<file path="src/rtl/uart_serial_port.sv">
// 8051 serial port (SCON/SBUF engine): full-duplex UART timed by Timer 1 overflow ticks.
// Define UART_9BIT_EN to build the SM0-selected 9-bit frame (TB8 transmitted, bit 9 -> rb8).
module uart_serial_port #(
    parameter int OVS     = 16,
    parameter int SYNC_FF = 2
) (
    input  logic       clk,
    input  logic       reset,
    input  logic [7:0] scon,
    input  logic       smod,
    input  logic       t1_ovf,
    input  logic       sbuf_wr,
    input  logic [7:0] sbuf_wdata,
    input  logic       rxd,
    output logic       txd,
    output logic [7:0] rx_data,
    output logic       rb8,
    output logic       ti_set,
    output logic       ri_set,
    output logic       tx_busy
);
    localparam int CW = $clog2(OVS);
    localparam logic [CW-1:0] CNT_LAST = CW'(OVS - 1);
    localparam logic [CW-1:0] SMP_A    = CW'(7);
    localparam logic [CW-1:0] SMP_B    = CW'(8);
    localparam logic [CW-1:0] SMP_C    = CW'(9);

    typedef enum logic [2:0] {T_IDLE, T_WAIT, T_START, T_DATA, T_BIT9, T_STOP} tx_state_e;
    typedef enum logic [2:0] {R_IDLE, R_START, R_DATA, R_BIT9, R_STOP} rx_state_e;

    logic               presc_q, presc_d, tick;
    tx_state_e          tx_state_q, tx_state_d;
    logic [7:0]         tx_shift_q, tx_shift_d;
    logic [2:0]         tx_bit_q, tx_bit_d;
    logic [CW-1:0]      tx_cnt_q, tx_cnt_d;
    logic               txd_q, txd_d, ti_set_q, ti_set_d;
    rx_state_e          rx_state_q, rx_state_d;
    logic [SYNC_FF-1:0] rx_sync_q, rx_sync_d;
    logic               rx_prev_q, rxd_s, vote, rx_b8;
    logic [CW-1:0]      rx_cnt_q, rx_cnt_d;
    logic [1:0]         rx_smp_q, rx_smp_d;
    logic [2:0]         rx_bit_q, rx_bit_d;
    logic [7:0]         rx_shift_q, rx_shift_d, rx_data_q, rx_data_d;
    logic               rb8_q, rb8_d, ri_set_q, ri_set_d;
    logic               unused_scon;

`ifdef UART_9BIT_EN
    logic tx_nine_q, tx_nine_d, tx_b9_q, tx_b9_d;
    logic rx_nine_q, rx_nine_d, rx_b9_q, rx_b9_d;
    assign unused_scon = ^{scon[6], scon[2:1]};
    assign rx_b8       = rx_nine_q ? rx_b9_q : vote;
`else
    assign unused_scon = ^{scon[7:6], scon[3:1]};
    assign rx_b8       = vote;
`endif

    // smod=0 halves the tick rate by only passing every second overflow
    assign presc_d   = t1_ovf ? ~presc_q : presc_q;
    assign tick      = t1_ovf & (smod | presc_q);
    assign rx_sync_d = {rx_sync_q[SYNC_FF-2:0], rxd};
    assign rxd_s     = rx_sync_q[SYNC_FF-1];
    assign vote      = (rx_smp_q[1] & rx_smp_q[0]) | (rx_smp_q[1] & rxd_s) | (rx_smp_q[0] & rxd_s);

    always_ff @(posedge clk) begin
        if (!reset) begin
            presc_q    <= 1'b0;
            tx_state_q <= T_IDLE;
            tx_shift_q <= '0;
            tx_bit_q   <= '0;
            tx_cnt_q   <= '0;
            txd_q      <= 1'b1;
            ti_set_q   <= 1'b0;
            rx_state_q <= R_IDLE;
            rx_sync_q  <= '1;
            rx_prev_q  <= 1'b1;
            rx_cnt_q   <= '0;
            rx_smp_q   <= '0;
            rx_bit_q   <= '0;
            rx_shift_q <= '0;
            rx_data_q  <= '0;
            rb8_q      <= 1'b0;
            ri_set_q   <= 1'b0;
`ifdef UART_9BIT_EN
            tx_nine_q  <= 1'b0;
            tx_b9_q    <= 1'b0;
            rx_nine_q  <= 1'b0;
            rx_b9_q    <= 1'b0;
`endif
        end else begin
            presc_q    <= presc_d;
            tx_state_q <= tx_state_d;
            tx_shift_q <= tx_shift_d;
            tx_bit_q   <= tx_bit_d;
            tx_cnt_q   <= tx_cnt_d;
            txd_q      <= txd_d;
            ti_set_q   <= ti_set_d;
            rx_state_q <= rx_state_d;
            rx_sync_q  <= rx_sync_d;
            rx_prev_q  <= rxd_s;
            rx_cnt_q   <= rx_cnt_d;
            rx_smp_q   <= rx_smp_d;
            rx_bit_q   <= rx_bit_d;
            rx_shift_q <= rx_shift_d;
            rx_data_q  <= rx_data_d;
            rb8_q      <= rb8_d;
            ri_set_q   <= ri_set_d;
`ifdef UART_9BIT_EN
            tx_nine_q  <= tx_nine_d;
            tx_b9_q    <= tx_b9_d;
            rx_nine_q  <= rx_nine_d;
            rx_b9_q    <= rx_b9_d;
`endif
        end
    end

    // TX: WAIT holds a loaded byte until the next tick so a tick coincident with the load is not used
    always_comb begin
        tx_state_d = tx_state_q;
        tx_shift_d = tx_shift_q;
        tx_bit_d   = tx_bit_q;
        tx_cnt_d   = tx_cnt_q;
        txd_d      = txd_q;
        ti_set_d   = 1'b0;
`ifdef UART_9BIT_EN
        tx_nine_d  = tx_nine_q;
        tx_b9_d    = tx_b9_q;
`endif
        case (tx_state_q)
            T_IDLE: if (sbuf_wr) begin
                tx_shift_d = sbuf_wdata;
                tx_state_d = T_WAIT;
`ifdef UART_9BIT_EN
                tx_nine_d  = scon[7];
                tx_b9_d    = scon[3];
`endif
            end
            T_WAIT: if (tick) begin
                tx_state_d = T_START;
                txd_d      = 1'b0;
                tx_cnt_d   = CNT_LAST;
            end
            default: if (tick) begin
                if (tx_cnt_q != '0) begin
                    tx_cnt_d = tx_cnt_q - CW'(1);
                end else begin
                    tx_cnt_d = CNT_LAST;
                    case (tx_state_q)
                        T_START: begin
                            tx_state_d = T_DATA;
                            tx_bit_d   = '0;
                            txd_d      = tx_shift_q[0];
                        end
                        T_DATA: begin
                            tx_shift_d = {1'b0, tx_shift_q[7:1]};
                            tx_bit_d   = tx_bit_q + 3'd1;
                            txd_d      = tx_shift_q[1];
                            if (tx_bit_q == 3'd7) begin
                                tx_state_d = T_STOP;
                                txd_d      = 1'b1;
                                ti_set_d   = 1'b1;
`ifdef UART_9BIT_EN
                                if (tx_nine_q) begin
                                    tx_state_d = T_BIT9;
                                    txd_d      = tx_b9_q;
                                    ti_set_d   = 1'b0;
                                end
`endif
                            end
                        end
`ifdef UART_9BIT_EN
                        T_BIT9: begin
                            tx_state_d = T_STOP;
                            txd_d      = 1'b1;
                            ti_set_d   = 1'b1;
                        end
`endif
                        default: tx_state_d = T_IDLE;
                    endcase
                end
            end
        endcase
    end

    // RX: each bit is resolved at sample 9; the stop bit decides acceptance and ends the frame there
    always_comb begin
        rx_state_d = rx_state_q;
        rx_cnt_d   = rx_cnt_q;
        rx_smp_d   = rx_smp_q;
        rx_bit_d   = rx_bit_q;
        rx_shift_d = rx_shift_q;
        rx_data_d  = rx_data_q;
        rb8_d      = rb8_q;
        ri_set_d   = 1'b0;
`ifdef UART_9BIT_EN
        rx_nine_d  = rx_nine_q;
        rx_b9_d    = rx_b9_q;
`endif
        if (rx_state_q == R_IDLE) begin
            if (scon[4] && rx_prev_q && !rxd_s) begin
                rx_state_d = R_START;
                rx_cnt_d   = '0;
                rx_bit_d   = '0;
            end
        end else if (tick) begin
            rx_cnt_d = (rx_cnt_q == CNT_LAST) ? '0 : rx_cnt_q + CW'(1);
            if (rx_cnt_q == SMP_A) rx_smp_d[1] = rxd_s;
            if (rx_cnt_q == SMP_B) rx_smp_d[0] = rxd_s;
            if (rx_cnt_q == SMP_C) begin
                case (rx_state_q)
                    R_START: if (vote) rx_state_d = R_IDLE;
                    R_DATA:  rx_shift_d = {vote, rx_shift_q[7:1]};
`ifdef UART_9BIT_EN
                    R_BIT9:  rx_b9_d = vote;
`endif
                    R_STOP: begin
                        rx_state_d = R_IDLE;
                        if (!scon[0] && (!scon[5] || rx_b8)) begin
                            rx_data_d = rx_shift_q;
                            rb8_d     = rx_b8;
                            ri_set_d  = 1'b1;
                        end
                    end
                    default: ;
                endcase
            end
            if (rx_cnt_q == CNT_LAST) begin
                case (rx_state_q)
                    R_START: begin
                        rx_state_d = R_DATA;
                        rx_bit_d   = '0;
                    end
                    R_DATA: begin
                        rx_bit_d = rx_bit_q + 3'd1;
                        if (rx_bit_q == 3'd7) begin
                            rx_state_d = R_STOP;
`ifdef UART_9BIT_EN
                            rx_nine_d = scon[7];
                            if (scon[7]) rx_state_d = R_BIT9;
`endif
                        end
                    end
`ifdef UART_9BIT_EN
                    R_BIT9: rx_state_d = R_STOP;
`endif
                    default: ;
                endcase
            end
        end
    end

    always_comb begin
        tx_busy = (tx_state_q != T_IDLE);
        txd     = txd_q;
        ti_set  = ti_set_q;
        ri_set  = ri_set_q;
        rx_data = rx_data_q;
        rb8     = rb8_q;
    end
endmodule

</file>
<file path="config.mk">
export PLATFORM = ihp-sg13g2
export DESIGN_NAME = uart_serial_port
export DESIGN_NICKNAME = d
export VERILOG_FILES = /design/src/rtl/uart_serial_port.sv
export SDC_FILE = /design/constraint.sdc
export NUM_CORES = 1
export LEC_CHECK = 0
export ABC_CLOCK_PERIOD_IN_PS = 1100
export BUFFER_PORTS_ARGS = -buffer_cell sg13g2_buf_2
export CAP_MARGIN = 20
export CORE_MARGIN = 20
export CORE_UTILIZATION = 44
export CTS_BUF_LIST = sg13g2_buf_8
export DETAILED_ROUTE_END_ITERATION = 6
export PLACE_DENSITY = 0.75
export SLEW_MARGIN = 10
export SYNTH_ARGS = -nofsm -noshare
export SYNTH_HDL_FRONTEND = slang
export SYNTH_SLANG_ARGS = --single-unit
</file>
<file path="constraint.sdc">
create_clock -name clk -period 1.1 [get_ports clk]
set_input_delay 0.055 -clock clk [delete_from_list [all_inputs] [get_ports clk]]
set_output_delay 0.055 -clock clk [all_outputs]
set_load 0.005 [all_outputs]
</file>
<file path="ihp-sg13g2_excerpts/config.mk">
# From ihp-sg13g2/config.mk (excerpt)
# A value set with ?= is a default, which the design's own settings replace.
export DONT_USE_CELLS += \
sg13g2_lgcp_1 \
sg13g2_sighold \
sg13g2_slgcp_1 \
sg13g2_dfrbp_2
export CORE_MARGIN ?= 17.5
export PLACE_DENSITY ?= 0.65
export MIN_ROUTING_LAYER    ?= Metal2
export MAX_ROUTING_LAYER    ?= Metal5
</file>
<file path="ihp-sg13g2_excerpts/tech.lef">
# From ihp-sg13g2/lef/sg13g2_tech.lef (excerpt)
LAYER Metal1
  TYPE ROUTING ;
  DIRECTION HORIZONTAL ;
  PITCH 0.42 ;
  WIDTH 0.16 ;
END Metal1
LAYER Metal2
  TYPE ROUTING ;
  DIRECTION VERTICAL ;
  PITCH 0.48 ;
  WIDTH 0.20 ;
END Metal2
LAYER Metal3
  TYPE ROUTING ;
  DIRECTION HORIZONTAL ;
  PITCH 0.42 ;
  WIDTH 0.20 ;
END Metal3
LAYER Metal4
  TYPE ROUTING ;
  DIRECTION VERTICAL ;
  PITCH 0.48 ;
  WIDTH 0.20 ;
END Metal4
LAYER Metal5
  TYPE ROUTING ;
  DIRECTION HORIZONTAL ;
  PITCH 0.42 ;
  WIDTH 0.20 ;
END Metal5
# From ihp-sg13g2/lef/sg13g2_stdcell.lef (excerpt)
SITE CoreSite
  CLASS CORE ;
  SIZE 0.48 BY 3.78 ;
END CoreSite
</file>
<file path="ihp-sg13g2_excerpts/setRC.tcl">
# From ihp-sg13g2/setRC.tcl (excerpt)
# Resistance in kohm and capacitance in pF, per um of wire. Final timing uses extracted values instead.
set_layer_rc -layer Metal2 -resistance 2.53519E-03 -capacitance 1.69121E-04
set_layer_rc -layer Metal3 -resistance 1.54329E-03 -capacitance 1.82832E-04
set_layer_rc -layer Metal4 -resistance 6.31424E-04 -capacitance 1.66454E-04
set_layer_rc -layer Metal5 -resistance 6.84051E-04 -capacitance 8.57431E-05
set_wire_rc -signal -resistance 2.07259E-03 -capacitance 1.73072E-04
set_wire_rc -clock -resistance 2.48603E-03 -capacitance 1.44812E-04
</file>
<file path="ihp-sg13g2_excerpts/cells.lib">
/* Parts of the Liberty data used for synthesis and timing (excerpt, values as in the source). It
   holds, for a selection of cell families, the type with the most total area after synthesis of run
   1. It also covers part of the worst setup path after synthesis of run 1. Some of that path's arcs
   have their delay table, with only the index points near the path's slews and loads. Further
   tables are examples, with their first few index points only. Other cells, attributes and tables
   are omitted. */
/* ihp-sg13g2/lib/sg13g2_stdcell_typ_1p20V_25C.lib */
library (sg13g2_stdcell_typ_1p20V_25C) {
  delay_model : table_lookup;
  capacitive_load_unit (1,pf);
  leakage_power_unit : "1pW";
  time_unit : "1ns";
  voltage_unit : "1V";
  nom_temperature : 25;
  nom_voltage : 1.2;
  operating_conditions (sg13g2_stdcell_typ_1p20V_25C) {
    process : 1;
    temperature : 25;
    voltage : 1.2;
  }
  power_lut_template (POWER_7x7ds1) {
    variable_1 : input_transition_time;
    variable_2 : total_output_net_capacitance;
  }
  lu_table_template (TIMING_DELAY_7x7ds1) {
    variable_1 : input_net_transition;
    variable_2 : total_output_net_capacitance;
  }
  power_lut_template (passive_POWER_7x1ds1) {
    variable_1 : input_transition_time;
  }
  cell (sg13g2_a21oi_1) {
    area : 9.072;
    cell_leakage_power : 114.477;
    pin (Y) {
      direction : "output";
      function : "!((A1*A2)+B1)";
    }
    pin (A1) {
      direction : "input";
      capacitance : 0.00301392;
    }
    pin (A2) {
      direction : "input";
      capacitance : 0.00304949;
    }
    pin (B1) {
      direction : "input";
      capacitance : 0.00287829;
    }
  }
  cell (sg13g2_a21oi_2) {
    area : 14.5152;
    pin (Y) {
      direction : "output";
      function : "!((A1*A2)+B1)";
      timing () {
        related_pin : "A2";
        timing_sense : negative_unate;
        timing_type : combinational;
        cell_rise (TIMING_DELAY_7x7ds1) {
          index_1 ("0.0186, 0.0966");
          index_2 ("0.001, 0.0468");
          values ( \
            "0.0509954, 0.185723", \
            "0.0785486, 0.218856" \
          );
        }
      }
    }
    pin (A1) {
      direction : "input";
      capacitance : 0.00581304;
    }
    pin (A2) {
      direction : "input";
      capacitance : 0.00608028;
    }
    pin (B1) {
      direction : "input";
      capacitance : 0.00564011;
    }
  }
  cell (sg13g2_dfrbpq_1) {
    area : 48.9888;
    cell_leakage_power : 510.516;
    pin (Q) {
      direction : "output";
      function : "IQ";
      timing () {
        related_pin : "CLK";
        timing_sense : non_unate;
        timing_type : rising_edge;
        cell_fall (TIMING_DELAY_7x7ds1) {
          index_1 ("0.0186, 0.0966");
          index_2 ("0.001, 0.0234");
          values ( \
            "0.154285, 0.209118", \
            "0.191894, 0.246853" \
          );
        }
      }
    }
    pin (CLK) {
      direction : "input";
      capacitance : 0.00276968;
      internal_power () {
        rise_power (passive_POWER_7x1ds1) {
          index_1 ("0.0186, 0.0966, 0.174");
          values ( \
            "0.0110468, 0.0106605, 0.0106869" \
          );
        }
      }
    }
    pin (D) {
      direction : "input";
      capacitance : 0.00141962;
    }
    pin (RESET_B) {
      direction : "input";
      capacitance : 0.00508666;
    }
    ff (IQ,IQN) {
      clear : "RESET_B'";
      clocked_on : "CLK";
      next_state : "D";
    }
  }
  cell (sg13g2_mux2_1) {
    area : 18.144;
    cell_leakage_power : 246.339;
    pin (X) {
      direction : "output";
      function : "(!S*A0)+(S*A1)";
      internal_power () {
        related_pin : "S";
        rise_power (POWER_7x7ds1) {
          index_1 ("0.0186, 0.0966");
          index_2 ("0.001, 0.0234");
          values ( \
            "0.00907677, 0.00945737", \
            "0.00898543, 0.00934673" \
          );
        }
      }
    }
    pin (A0) {
      direction : "input";
      capacitance : 0.00278055;
    }
    pin (A1) {
      direction : "input";
      capacitance : 0.00288461;
    }
    pin (S) {
      direction : "input";
      capacitance : 0.00505031;
    }
  }
  cell (sg13g2_nor3_2) {
    area : 16.3296;
    pin (Y) {
      direction : "output";
      function : "!(A+B+C)";
      timing () {
        related_pin : "C";
        timing_sense : negative_unate;
        timing_type : combinational;
        cell_rise (TIMING_DELAY_7x7ds1) {
          index_1 ("0.0186, 0.0966, 0.174");
          index_2 ("0.001, 0.0468");
          values ( \
            "0.0462979, 0.253526", \
            "0.0695274, 0.282839", \
            "0.0837911, 0.313448" \
          );
        }
      }
    }
    pin (A) {
      direction : "input";
      capacitance : 0.00575969;
    }
    pin (B) {
      direction : "input";
      capacitance : 0.0057518;
    }
    pin (C) {
      direction : "input";
      capacitance : 0.00557185;
    }
  }
  cell (sg13g2_or4_1) {
    area : 14.5152;
    pin (X) {
      direction : "output";
      function : "(A+B+C+D)";
      timing () {
        related_pin : "A";
        timing_sense : positive_unate;
        timing_type : combinational;
        cell_fall (TIMING_DELAY_7x7ds1) {
          index_1 ("0.0186, 0.0966");
          index_2 ("0.001, 0.0234");
          values ( \
            "0.186325, 0.273292", \
            "0.21251, 0.299456" \
          );
        }
      }
    }
    pin (A) {
      direction : "input";
      capacitance : 0.00258785;
    }
    pin (B) {
      direction : "input";
      capacitance : 0.00249715;
    }
    pin (C) {
      direction : "input";
      capacitance : 0.00246439;
    }
    pin (D) {
      direction : "input";
      capacitance : 0.00238229;
    }
  }
}
</file>
# ---- After elaboration in Yosys (flattened, before gate mapping)
# Index checks and enable logic that the tools add are counted.
dict set report word_totals {
  elab_cells 134
  input_bits 22
  register_bits 54
  output_inout_bits 13
}
dict set report op_classes {
  reduce_logical 32
  bitwise_logic 18
  n_addsub 4
  n_eq_ne 19
  n_mux 43
}
# cell n
set ops {}
lappend ops {{$mux W3} 16}
lappend ops {{$pmux W3 S2} 6}
lappend ops {{$mux W8} 4}
lappend ops {{$mux W4} 7}
lappend ops {{$pmux W8 S2} 1}
lappend ops {{$reduce_and A4 Y1} 4}
lappend ops {{$reduce_and A5 Y1} 3}
lappend ops {{$eq A4 B4 Y1 const B} 3}
lappend ops {{$not A1 Y1} 11}
lappend ops {{$reduce_bool A2 Y1} 5}
lappend ops {{$eq A3 B2 Y1 const B} 3}
lappend ops {{$eq A3 B3 Y1 const B} 3}
lappend ops {{$reduce_bool A3 Y1} 3}
lappend ops {{$pmux W4 S2} 1}
lappend ops {{$add A3 B1 Y3 const B} 2}
lappend ops {{$eq A3 B1 Y1 const B} 2}
lappend ops {{$logic_not A3 Y1} 2}
lappend ops {{$mux W1} 6}
lappend ops {{$ne A2 B1 Y1 const B} 3}
lappend ops {{$reduce_and A3 Y1} 2}
lappend ops {{$reduce_or A6 Y1} 1}
lappend ops {{$reduce_or A5 Y1} 1}
lappend ops {{$add A4 B1 Y4 const B} 1}
lappend ops {{$and A1 B1 Y1} 4}
lappend ops {{13 further kinds} 22}

# ---- Logic depth before layout (Yosys ltp)
# Gate-level depths: netlist of run 1.
dict set report depth {
  word_depth 11
  mapped_depth 7
  depth_no_buf 5
}

# ---- Least setup slack after synthesis of run 1
# Ideal clock, no wire load.
dict set report synth_timing {
  path_type {reg-to-reg}
  startpoint {register tx_cnt_q[0]}
  endpoint {register tx_shift_q[0]}
  period_less_slack_ns 1.158
  setup_ns 0.124
  path_stages_with_launch 7
  required_ns 0.976
  path_slack_ns -0.058
  path_buffers 1
  arrival_ns 1.033
  path_cell_list {dfrbpq_1 -> or4_1 -> nor3_2 -> a21oi_2 -> buf_4 -> nand2b_1 -> a21oi_2}
}
dict set report synth_via {
  elab_chain_cells 3
}
# element line_no
set synth_rtl {}
lappend synth_rtl {{start: declaration} 35} ;# logic [CW-1:0] tx_cnt_q, tx_cnt_d;
lappend synth_rtl {{start signal: assignment} 94} ;# tx_cnt_q <= tx_cnt_d;
lappend synth_rtl {{$reduce_bool A4 Y1} 143} ;# if (tx_cnt_q != '0) begin
lappend synth_rtl {{$ne A2 B1 Y1 (no source line)} --}
lappend synth_rtl {{$reduce_and A5 Y1 (no source line)} --}
lappend synth_rtl {{end signal: assignment} 92} ;# tx_shift_q <= tx_shift_d;
lappend synth_rtl {{end: declaration} 33} ;# logic [7:0] tx_shift_q, tx_shift_d;
# No other way between the ends.
# A chain may end at the register's enable or synchronous reset.

# ---- Worst setup path after layout of run 1
dict set report layout_timing {
  startpoint {register presc_q}
  endpoint {register rx_bit_q[0]}
}
dict set report layout_via {
  elab_chain_cells 4
}
# element line_no
set layout_rtl {}
lappend layout_rtl {{start: declaration} 31} ;# logic presc_q, presc_d, tick;
lappend layout_rtl {{start signal: assignment} 90} ;# presc_q <= presc_d;
lappend layout_rtl {{$or A1 B1 Y1} 59} ;# assign tick = t1_ovf & (smod | presc_q);
lappend layout_rtl {{$and A1 B1 Y1} 59}
lappend layout_rtl {{$reduce_bool A2 Y1 (no source line)} --}
lappend layout_rtl {{$reduce_and A4 Y1 (no source line)} --}
lappend layout_rtl {{end signal: assignment} 102} ;# rx_bit_q <= rx_bit_d;
lappend layout_rtl {{end: declaration} 42} ;# logic [2:0] rx_bit_q, rx_bit_d;
# No other way between the ends.

# ---- Use of the excerpt's cells after synthesis of run 1
# cell_type n total_area_um2
set synth_cells_by_type {}
lappend synth_cells_by_type {dfrbpq_1 54 2645.4}
lappend synth_cells_by_type {mux2_1 20 362.9}
lappend synth_cells_by_type {a21oi_1 25 226.8}
lappend synth_cells_by_type {or4_1 3 43.5}
lappend synth_cells_by_type {a21oi_2 2 29.0}
lappend synth_cells_by_type {nor3_2 1 16.3}
lappend synth_cells_by_type {{other types (27)} 196 1743.5}
lappend synth_cells_by_type {total 301 5067.5}

# ---- Worst setup path after synthesis of run 1, arc by arc
# Ideal clock, no wire load.
dict set report synth_path_start {
  path_type {reg-to-reg}
  launch_clock_arrival_ns 0.0000
}
# cell_type pins edges input_transition_ns output_load_pF cell_delay_ns out_arrival_ns
set synth_path_arcs {}
lappend synth_path_arcs {dfrbpq_1 {CLK -> Q} {rise -> fall} 0.0000 0.0222 0.1971 0.1971}
lappend synth_path_arcs {or4_1 {A -> X} {fall -> fall} 0.0752 0.0082 0.2334 0.4306}
lappend synth_path_arcs {nor3_2 {C -> Y} {fall -> rise} 0.0588 0.0298 0.1906 0.6212}
lappend synth_path_arcs {a21oi_2 {A2 -> Y} {rise -> fall} 0.2210 0.0170 0.1392 0.7604}
lappend synth_path_arcs {buf_4 {A -> X} {fall -> fall} 0.0904 0.0296 0.1170 0.8774}
lappend synth_path_arcs {nand2b_1 {A_N -> Y} {fall -> fall} 0.0392 0.0060 0.0926 0.9700}
lappend synth_path_arcs {a21oi_2 {A2 -> Y} {fall -> rise} 0.0500 0.0014 0.0633 1.0333}
dict set report synth_path_end {
  arrival_ns 1.0333
  required_ns 0.9756
  path_slack_ns -0.0577
}

==> results.py, run 1 <==
metrics = {
    "power": {
        "power.leakage_nw": 308,
        "power.total_mw": 4.33,
        "power.density_mw_per_mm2": 675,
        "ir_drop_uv": 10200,
    },
    "clock_network": {
        "root_buffer": "buf_8",
        "clock_latency_ns": 0.18,
        "htreeDepth": 3,
        "cts_tree": "done",
        "clock_sinks": 54,
        "cts_buffers": 9,
        "clk_pin_slew_ns": 0.03,
        "cts.path.max_buffers": 2,
    },
    "layout": {
        "mostFrequentLayoutCells": "54 x tiehi, 50 x dfrbpq_1, 40 x buf_1",
        "fin_util": 0.587,
        "antennaDiodeCount": 0,
        "num-fill-cells": 608,
        "nets": 455,
        "final_common_cell": "tiehi",
        "drive_gt1_frac": 0.187,
        "area_growth_pct": 26.6,
    },
    "sta": {
        "fin_crit_sh": 1.02,
        "finClkSkew_ns": 0.00294,
        "relSlewSlack": 0.917,
        "max_freq_mhz": 893,
        "finalSetupViolCount": 10,
        "finalCriticalPeriod_ns": 1.12,
        "tightest_slew_ns": 0.208,
        "worst_slack_ns": -0.0204,
        "hold_viol": 0,
        "drv_slew": 0,
        "drv_fanout": 0,
        "rsz0062_at_grt": "yes",
    },
    "synthesis": {
        "ys_seq_area_frac": 0.522,
        "ys_ff_latch": 54,
        "synth_flop_cell": "dfrbpq_1",
        "ys_warn_count": 1,
        "syn_area_sq_mm": 0.00507,
        "synthCells": 301,
        "synth_cell_types": 33,
        "synth_area_per_cell_sq_um": 16.8,
    },
    "critical_path": {
        "arrival_ns": 1.18,
        "endpoint_kind": "flop",
        "crit_type": "reg2reg",
        "cp_max_fo": 6,
        "cp-start-kind": "flop",
        "r2r_cells": 6,
        "critPathRequiredTime_ns": 1.16,
        "r2r_setup_slack_ns": -0.02,
    },
    "placement": {
        "hpwl_um": 6630,
        "place.gp.congestion": 0.487,
        "numPortBuffers": 29,
    },
    "status": {
        "violations": "setup timing",
        "status": "finished with violations",
    },
    "floorplanning": {
        "die_h_um": 147,
        "dieArea_sq_mm": 0.0217,
        "core-area_sq_mm": 0.0109,
        "start_util": 0.464,
        "die_w_um": 147,
        "rows": 27,
        "ioPinCount": 35,
        "n_tap_cell": 0,
    },
    "global_routing": {
        "grt_pass1_wl_um": 14000,
        "grt_max_degree": 9,
        "antenna_found_initial": 0,
        "grt_pass1_vias": 2389,
        "grt_overflow": 0,
        "grtUsageTotal": 0.0557,
    },
    "routing": {
        "post_drt_wl_per_cell_um": 19.8,
        "drtPass1Iterations": 4,
        "drt_iter0_drc": 129,
        "finalWirelength_um": 8670,
        "ant_nets": 0,
        "vias": 2394,
        "vias_per_cell": 5.47,
        "drcViolationCount": 0,
    },
    "job": {
        "drv_cap": 0,
    },
    "hold_path": {
        "hold_path_class": "in2reg",
        "worstHoldPathCells": 2,
    },
}
[metal layers]
layer   share of wire  track usage  wire (um)  vias up
Metal1              -            -          -     1310
Metal2           0.55        0.143       4790     1044
Metal3           0.43       0.0868       3690       40
Metal4          0.021            0        180        0
Metal5              0            0          0        -
[Yosys cell counts, drive strengths merged, types with 4 or more instances]
| master | n | area share |
|---|---|---|
| nand3b | 5 | 0.013 |
| o21ai | 22 | 0.039 |
| a22oi | 4 | 0.0086 |
| and2 | 15 | 0.027 |
| nor2b | 9 | 0.016 |
| mux2 | 21 | 0.076 |
| nand2b | 16 | 0.029 |
| buf | 15 | 0.024 |
| nor2 | 29 | 0.042 |
| nor3 | 15 | 0.028 |
| nand3 | 20 | 0.036 |
| inv | 8 | 0.0086 |
| a21oi | 27 | 0.050 |
| nand4 | 6 | 0.013 |
| nand2 | 19 | 0.028 |
| dfrbpq | 54 | 0.52 |
[area by class of cell]
| type | count | area, sq um | share of cell area |
|---|---|---|---|
| sequential | 54 | 2650 | 0.413 |
| inverter | 8 | 43.5 | 0.00679 |
| timing repair buffer | 83 | 720 | 0.112 |
| tie | 54 | 392 | 0.0611 |
| multi-input combinational | 223 | 2360 | 0.368 |
| clock inverter | 7 | 38.1 | 0.00594 |
| clock buffer | 9 | 212 | 0.0331 |
[report_power, final]
| part | switching, mW | internal (mW) |
|---|---|---|
| combinational | 0.219 | 0.222 |
| clock | 0.497 | 0.622 |
| sequential | 0.0353 | 2.74 |
| total | 0.751 | 3.58 |
[sequential cells by signal, indices dropped and copies added, names as in the netlist]
name / flops
rx_data: 8
ti_set: 1
rx_bit_q: 3
rb8: 1
tx_bit_q: 3
txd: 1
rx_sync_q: 2
tx_cnt_q: 4
rx_cnt_q: 4
rx_prev_q: 1
ri_set: 1
tx_shift_q: 8
tx_state_q: 3
rx_smp_q: 2
presc_q: 1
rx_state_q: 3
rx_shift_q: 8
[per-stage QoR]
step	cell area [sq um]	worst slack [ns]	instances	hold WS, ns	TNS [ns]
CTS	6250	-0.0380	432	0.0286	-0.166
finish	6420	-0.0204	438	0.0379	-0.0777
floorplan	5460	-0.0429	354	0.152	-0.0429
global placement	5970	-0.0518	416	0.221	-0.261
global route	6420	-0.0910	438	0.0419	-1.65
detailed placement	5970	-0.0761	416	0.219	-0.689
[cells by family (layout without fill, tap and decap cells)]
| family | Yosys count | in the layout | synth area share |
|---|---|---|---|
| and+or+nand+nor | 146 | 146 | 0.262 |
| AOI/OAI and AO/OA | 55 | 55 | 0.104 |
| DFF | 54 | 54 | 0.522 |
| buffers and inverters | 23 | 107 | 0.0326 |
| muxes | 21 | 21 | 0.0755 |
| other | 1 | 54 | 0.00143 |
| xor gates and xnor gates | 1 | 1 | 0.00286 |
[worst max-delay path: stages, from the launching register on]
cell and delay, ns:
dfrbpq_1 0.18, o21ai_1 0.12, buf_2 0.14, or2_1 0.13, a221oi_1 0.23, buf_2 0.14
o21ai_1 0.06
[path summary, 6_finish.rpt]
kind                      from      endpoint
setup / recovery       presc_q   rx_bit_q[0]
hold / removal             rxd  rx_sync_q[0]
setup reg to reg       presc_q   rx_bit_q[0]
hold reg to reg   rx_sync_q[0]  rx_sync_q[1]
[repair_timing]
action | in CTS | in global routing
resized for setup | 7 | 28
endpoints found under the setup margin | 23 | 44
setup buffers | 1 | 6
hold buffers | 0 | 0
pin swaps | 6 | 16
No activity file was read; power rests on OpenSTA's default activity.
==> run 2, diff against run 1 <==
CORE_MARGIN = default   (was 20)
==> run 2 against run 1 <==
The flow still finishes with violations (setup timing); final cell count decreased by 1.1%; critical path depth increased by 1; count of clock-buffer cells in the layout unchanged; clock skew barely moved; power is 0.51% lower; non-clock buffer count did not move; first-iteration DRC count down 4.7%; register-to-register slack about the same; sequential power hardly changed; core utilization decreased by 1.6 points; global-route usage up 0.44 points; sequential cell count unchanged; largest power group unchanged.
==> results.py, run 2 (synthesis results as in run 1) <==
metrics = {
    "routing": {
        "drt_iter0_drc": 123,
        "finalWirelength_um": 8590,
        "ant_nets": 0,
        "post_drt_wl_per_cell_um": 19.8,
        "drtPass1Iterations": 4,
        "vias": 2359,
        "drcViolationCount": 0,
        "vias_per_cell": 5.45,
    },
    "status": {
        "violations": "setup timing",
        "status": "finished with violations",
    },
    "sta": {
        "finalCriticalPeriod_ns": 1.12,
        "drv_slew": 0,
        "fin_crit_sh": 1.02,
        "drv_fanout": 0,
        "worst_slack_ns": -0.0242,
        "tightest_slew_ns": 0.250,
        "fin_setup_tns_ns": -0.0694,
        "finalSetupViolCount": 4,
        "rsz0062_at_grt": "yes",
        "finClkSkew_ns": 0.00265,
        "relSlewSlack": 0.900,
        "max_freq_mhz": 890,
        "hold_viol": 0,
    },
    "floorplanning": {
        "dieArea_sq_mm": 0.0203,
        "start_util": 0.447,
        "rows": 28,
        "n_tap_cell": 0,
        "die_h_um": 142,
        "ioPinCount": 35,
        "die_w_um": 142,
        "core-area_sq_mm": 0.0113,
    },
    "clock_network": {
        "cts_tree": "done",
        "htreeDepth": 3,
        "cts.path.max_buffers": 2,
        "root_buffer": "buf_8",
        "clock_latency_ns": 0.17,
        "cts_hold_buf": 0,
        "clk_pin_slew_ns": 0.03,
        "cts_buffers": 9,
        "clock_sinks": 54,
    },
    "placement": {
        "place.gp.congestion": 0.480,
        "placed_cells": 414,
        "hpwl_um": 6540,
        "numPortBuffers": 29,
    },
    "power": {
        "p_comb_frac": 0.108,
        "power.density_mw_per_mm2": 666,
        "power.leakage_nw": 338,
        "p_int_mw": 3.59,
        "clock_power_share": 0.249,
        "ir_drop_uv": 9820,
        "seqPwrFrac": 0.643,
        "netSwitchingPower_mw": 0.725,
        "swShare": 0.168,
    },
    "layout": {
        "mostFrequentLayoutCells": "54 x tiehi, 51 x dfrbpq_1, 38 x buf_1",
        "fin_util": 0.571,
        "fin_cells": 433,
        "area_growth_pct": 27.6,
        "nets": 455,
        "final_common_cell": "tiehi",
        "drive_gt1_frac": 0.199,
        "antennaDiodeCount": 0,
    },
    "critical_path": {
        "cp_max_fo": 5,
        "critPathRequiredTime_ns": 1.15,
        "cp_top_family": "compound AO/OA/AOI/OAI gates",
        "cp-start-kind": "flop",
        "path_cells": "o21ai_1, buf_4, buf_8, nor2_2, a22oi_1, mux2_1, nor2_1",
        "slowest_stage": "mux2_1",
        "arrival_ns": 1.18,
        "endpoint_kind": "flop",
        "max_stage_delay_ns": 0.20,
        "crit_type": "reg2reg",
        "path_buf_inv": 2,
    },
    "global_routing": {
        "grtUsageTotal": 0.0601,
        "antenna_found_initial": 0,
        "grt_pass1_wl_um": 13800,
        "grt_max_degree": 9,
        "grt_pass1_vias": 2391,
        "grt_overflow": 0,
    },
    "hold_path": {
        "hold_path_class": "in2reg",
    },
    "job": {
        "drv_cap": 0,
    },
}
-- run 2: cell type report --
| class | count | area (sq um) |
|---|---|---|
| clock buffer | 9 | 212 |
| inverter | 8 | 43.5 |
| multi-input combinational | 223 | 2360 |
| timing repair buffer | 83 | 797 |
| fill | 619 | 4860 |
| sequential | 54 | 2650 |
| clock inverter | 2 | 10.9 |
| tie | 54 | 392 |
-- run 2: final timing paths --
check	from	to	slack [ns]	cells past startpoint
worst max-delay path	presc_q	tx_state_q[0]	-0.02	7
worst min-delay path	rxd	rx_sync_q[0]	0.04	2
worst max register to register	presc_q	tx_state_q[0]	-0.02	7
worst min register to register	rx_sync_q[0]	rx_sync_q[1]	0.26	1
-- run 2: power groups by stage --
stage	sequential (mW)	combinational (mW)	clock [mW]
floorplan	2.79	0.277	0
global placement	2.79	0.387	0
detailed placement	2.79	0.397	0
CTS	2.77	0.413	1.10
global route	2.78	0.510	1.18
finish	2.77	0.466	1.07
-- run 2: routing by layer --
| layer | up-vias | wire length (um) | track usage |
|---|---|---|---|
| Metal3 | 53 | 3540 | 0.0900 |
| Metal1 | 1300 | - | - |
| Metal4 | 0 | 267 | 0 |
| Metal5 | - | 0 | 0 |
| Metal2 | 1006 | 4780 | 0.158 |
-- run 2: repair_timing --
action	CTS	global route
pin swaps	4	24
gates resized for setup	5	34
setup buffers	5	4
endpoints found under the setup margin	10	44
-- run 2: through the flow --
step	power (mW)	hold slack [ns]	worst slack, ns	cell area, sq um
floorplan	3.06	0.152	-0.0429	5460
global placement	3.18	0.216	-0.0134	5980
detailed placement	3.19	0.221	-0.0719	5980
CTS	4.28	0.0300	-0.0180	6270
global route	4.47	0.0250	-0.108	6470
finish	4.31	0.0395	-0.0242	6470
==> run 3, diff against run 2 <==
ABC_CLOCK_PERIOD_IN_PS = 900   (was 1100)
clock period = 0.9 ns   (was 1.1 ns; I/O delays follow)
==> run 3 against run 2 <==
The run still ends with setup timing unresolved; core utilization grew 3.9 points; register-to-register slack lost 0.25 ns; maximum frequency shrank 4.4%; critical endpoint is now tx_shift_q[4]; largest cell class unchanged; largest power group unchanged.
==> results.py, run 3 (synthesis results as in run 1) <==
metrics = {
    "job": {
        "drv_cap": 0,
    },
    "clock_network": {
        "htreeDepth": 3,
        "cts_tree": "done",
        "root_buffer": "buf_8",
        "clock_sinks": 54,
        "cts.path.max_buffers": 2,
        "clock_latency_ns": 0.18,
        "cts_buffers": 9,
        "clk_pin_slew_ns": 0.03,
        "cts_hold_buf": 0,
    },
    "floorplanning": {
        "dieArea_sq_mm": 0.0203,
        "rows": 28,
        "n_tap_cell": 0,
        "ioPinCount": 35,
        "start_util": 0.447,
        "die_w_um": 142,
        "die_h_um": 142,
        "core-area_sq_mm": 0.0113,
    },
    "placement": {
        "placed_cells": 459,
        "hpwl_um": 7100,
        "pre_cts_ws_ns": -0.326,
        "numPortBuffers": 29,
        "place.gp.congestion": 0.483,
        "place_area_sq_mm": 0.00636,
    },
    "sta": {
        "max_freq_mhz": 851,
        "tightest_slew_ns": 0.173,
        "finalSetupViolCount": 50,
        "drv_fanout": 0,
        "finClkSkew_ns": 0.00332,
        "worst_slack_ns": -0.276,
        "drv_slew": 0,
        "finalCriticalPeriod_ns": 1.18,
        "hold_viol": 0,
        "fin_crit_sh": 1.31,
        "relSlewSlack": 0.931,
        "rsz0062_at_grt": "yes",
    },
    "layout": {
        "post-route-cell-area_sq_mm": 0.00691,
        "final_common_cell": "buf_1",
        "mostFrequentLayoutCells": "78 x buf_1, 54 x tiehi, 52 x dfrbpq_1",
        "num-fill-cells": 596,
        "fin_util": 0.610,
        "area_growth_pct": 36.3,
        "drive_gt1_frac": 0.206,
        "fin_cells": 490,
        "nets": 508,
        "antennaDiodeCount": 0,
    },
    "critical_path": {
        "cp-start-kind": "flop",
        "path_cells": "or4_1, nor3_2, a21oi_2, buf_2, buf_1, nor2b_1, nor3_2",
        "path_buf_inv": 2,
        "cp_max_fo": 5,
        "endpoint_kind": "flop",
        "critPathRequiredTime_ns": 0.95,
        "crit_type": "reg2reg",
        "crit_top_cell": "nor3_2",
        "slowest_stage": "or4_1",
        "r2r_setup_slack_ns": -0.28,
        "max_stage_delay_ns": 0.24,
        "arrival_ns": 1.22,
        "cp_top_family": "simple AND/OR/NAND/NOR gates",
    },
    "power": {
        "power.leakage_nw": 313,
        "power.total_mw": 5.37,
        "power.density_mw_per_mm2": 777,
        "ir_drop_uv": 6340,
    },
    "global_routing": {
        "grt_pass1_vias": 2638,
        "grt_pass1_wl_um": 15400,
        "grt_max_degree": 9,
        "grtUsageTotal": 0.0666,
        "grt_overflow": 0,
        "antenna_found_initial": 0,
    },
    "routing": {
        "drt_iter0_drc": 209,
        "drcViolationCount": 0,
        "ant_nets": 0,
        "vias": 2586,
        "post_drt_wl_per_cell_um": 19.5,
        "finalWirelength_um": 9570,
        "vias_per_cell": 5.28,
        "drtPass1Iterations": 4,
    },
    "hold_path": {
        "hold_path_class": "in2reg",
    },
    "status": {
        "violations": "setup timing",
        "status": "finished with violations",
    },
}
-- run 3: cell types whose count changed in the layout (fill, tap and decap cells not counted), moves of 4 or more --
cell and delta:
nor2b_1 +4, nor2b_2 -4, buf_2 +12, buf_1 +40
-- run 3: through the flow --
step	setup TNS (ns)	hold slack, ns
floorplan	-3.79	0.142
global placement	-8.51	0.207
detailed placement	-9.75	0.219
CTS	-7.33	0.0278
global route	-12.04	0.0271
finish	-7.25	0.0384
-- run 3: layout make-up --
type                       instances  area [sq um]  area share
multi-input combinational        223          2390       0.345
timing repair buffer             136          1190       0.173
inverter                           8          45.4     0.00657
sequential                        54          2650       0.383
clock buffer                       9           212      0.0307
tie                               54           392      0.0567
clock inverter                     6          32.7     0.00473
-- run 3: what timing repair did --
item	CTS	global route
resized for setup	15	23
setup endpoints to repair	51	51
setup buffers	11	8
pin swaps	12	15
-- run 3: worst paths after layout --
| check | start | to | cells after the start |
|---|---|---|---|
| min reg2reg | rx_sync_q[0] | rx_sync_q[1] | 1 |
| max | tx_cnt_q[1] | tx_shift_q[4] | 7 |
| min | rxd | rx_sync_q[0] | 2 |
| max reg2reg | tx_cnt_q[1] | tx_shift_q[4] | 7 |
-- run 3: metal layers --
layer	track usage	routed length, um
Metal3	0.0978	3770
Metal2	0.178	5560
Metal4	0	234
Metal5	0	0
-- run 3: power by group --
group | switching [mW] | total (mW) | internal (mW)
combinational | 0.305 | 0.641 | 0.336
sequential | 0.0392 | 3.38 | 3.34
clock | 0.585 | 1.34 | 0.757
total | 0.929 | 5.37 | 4.44
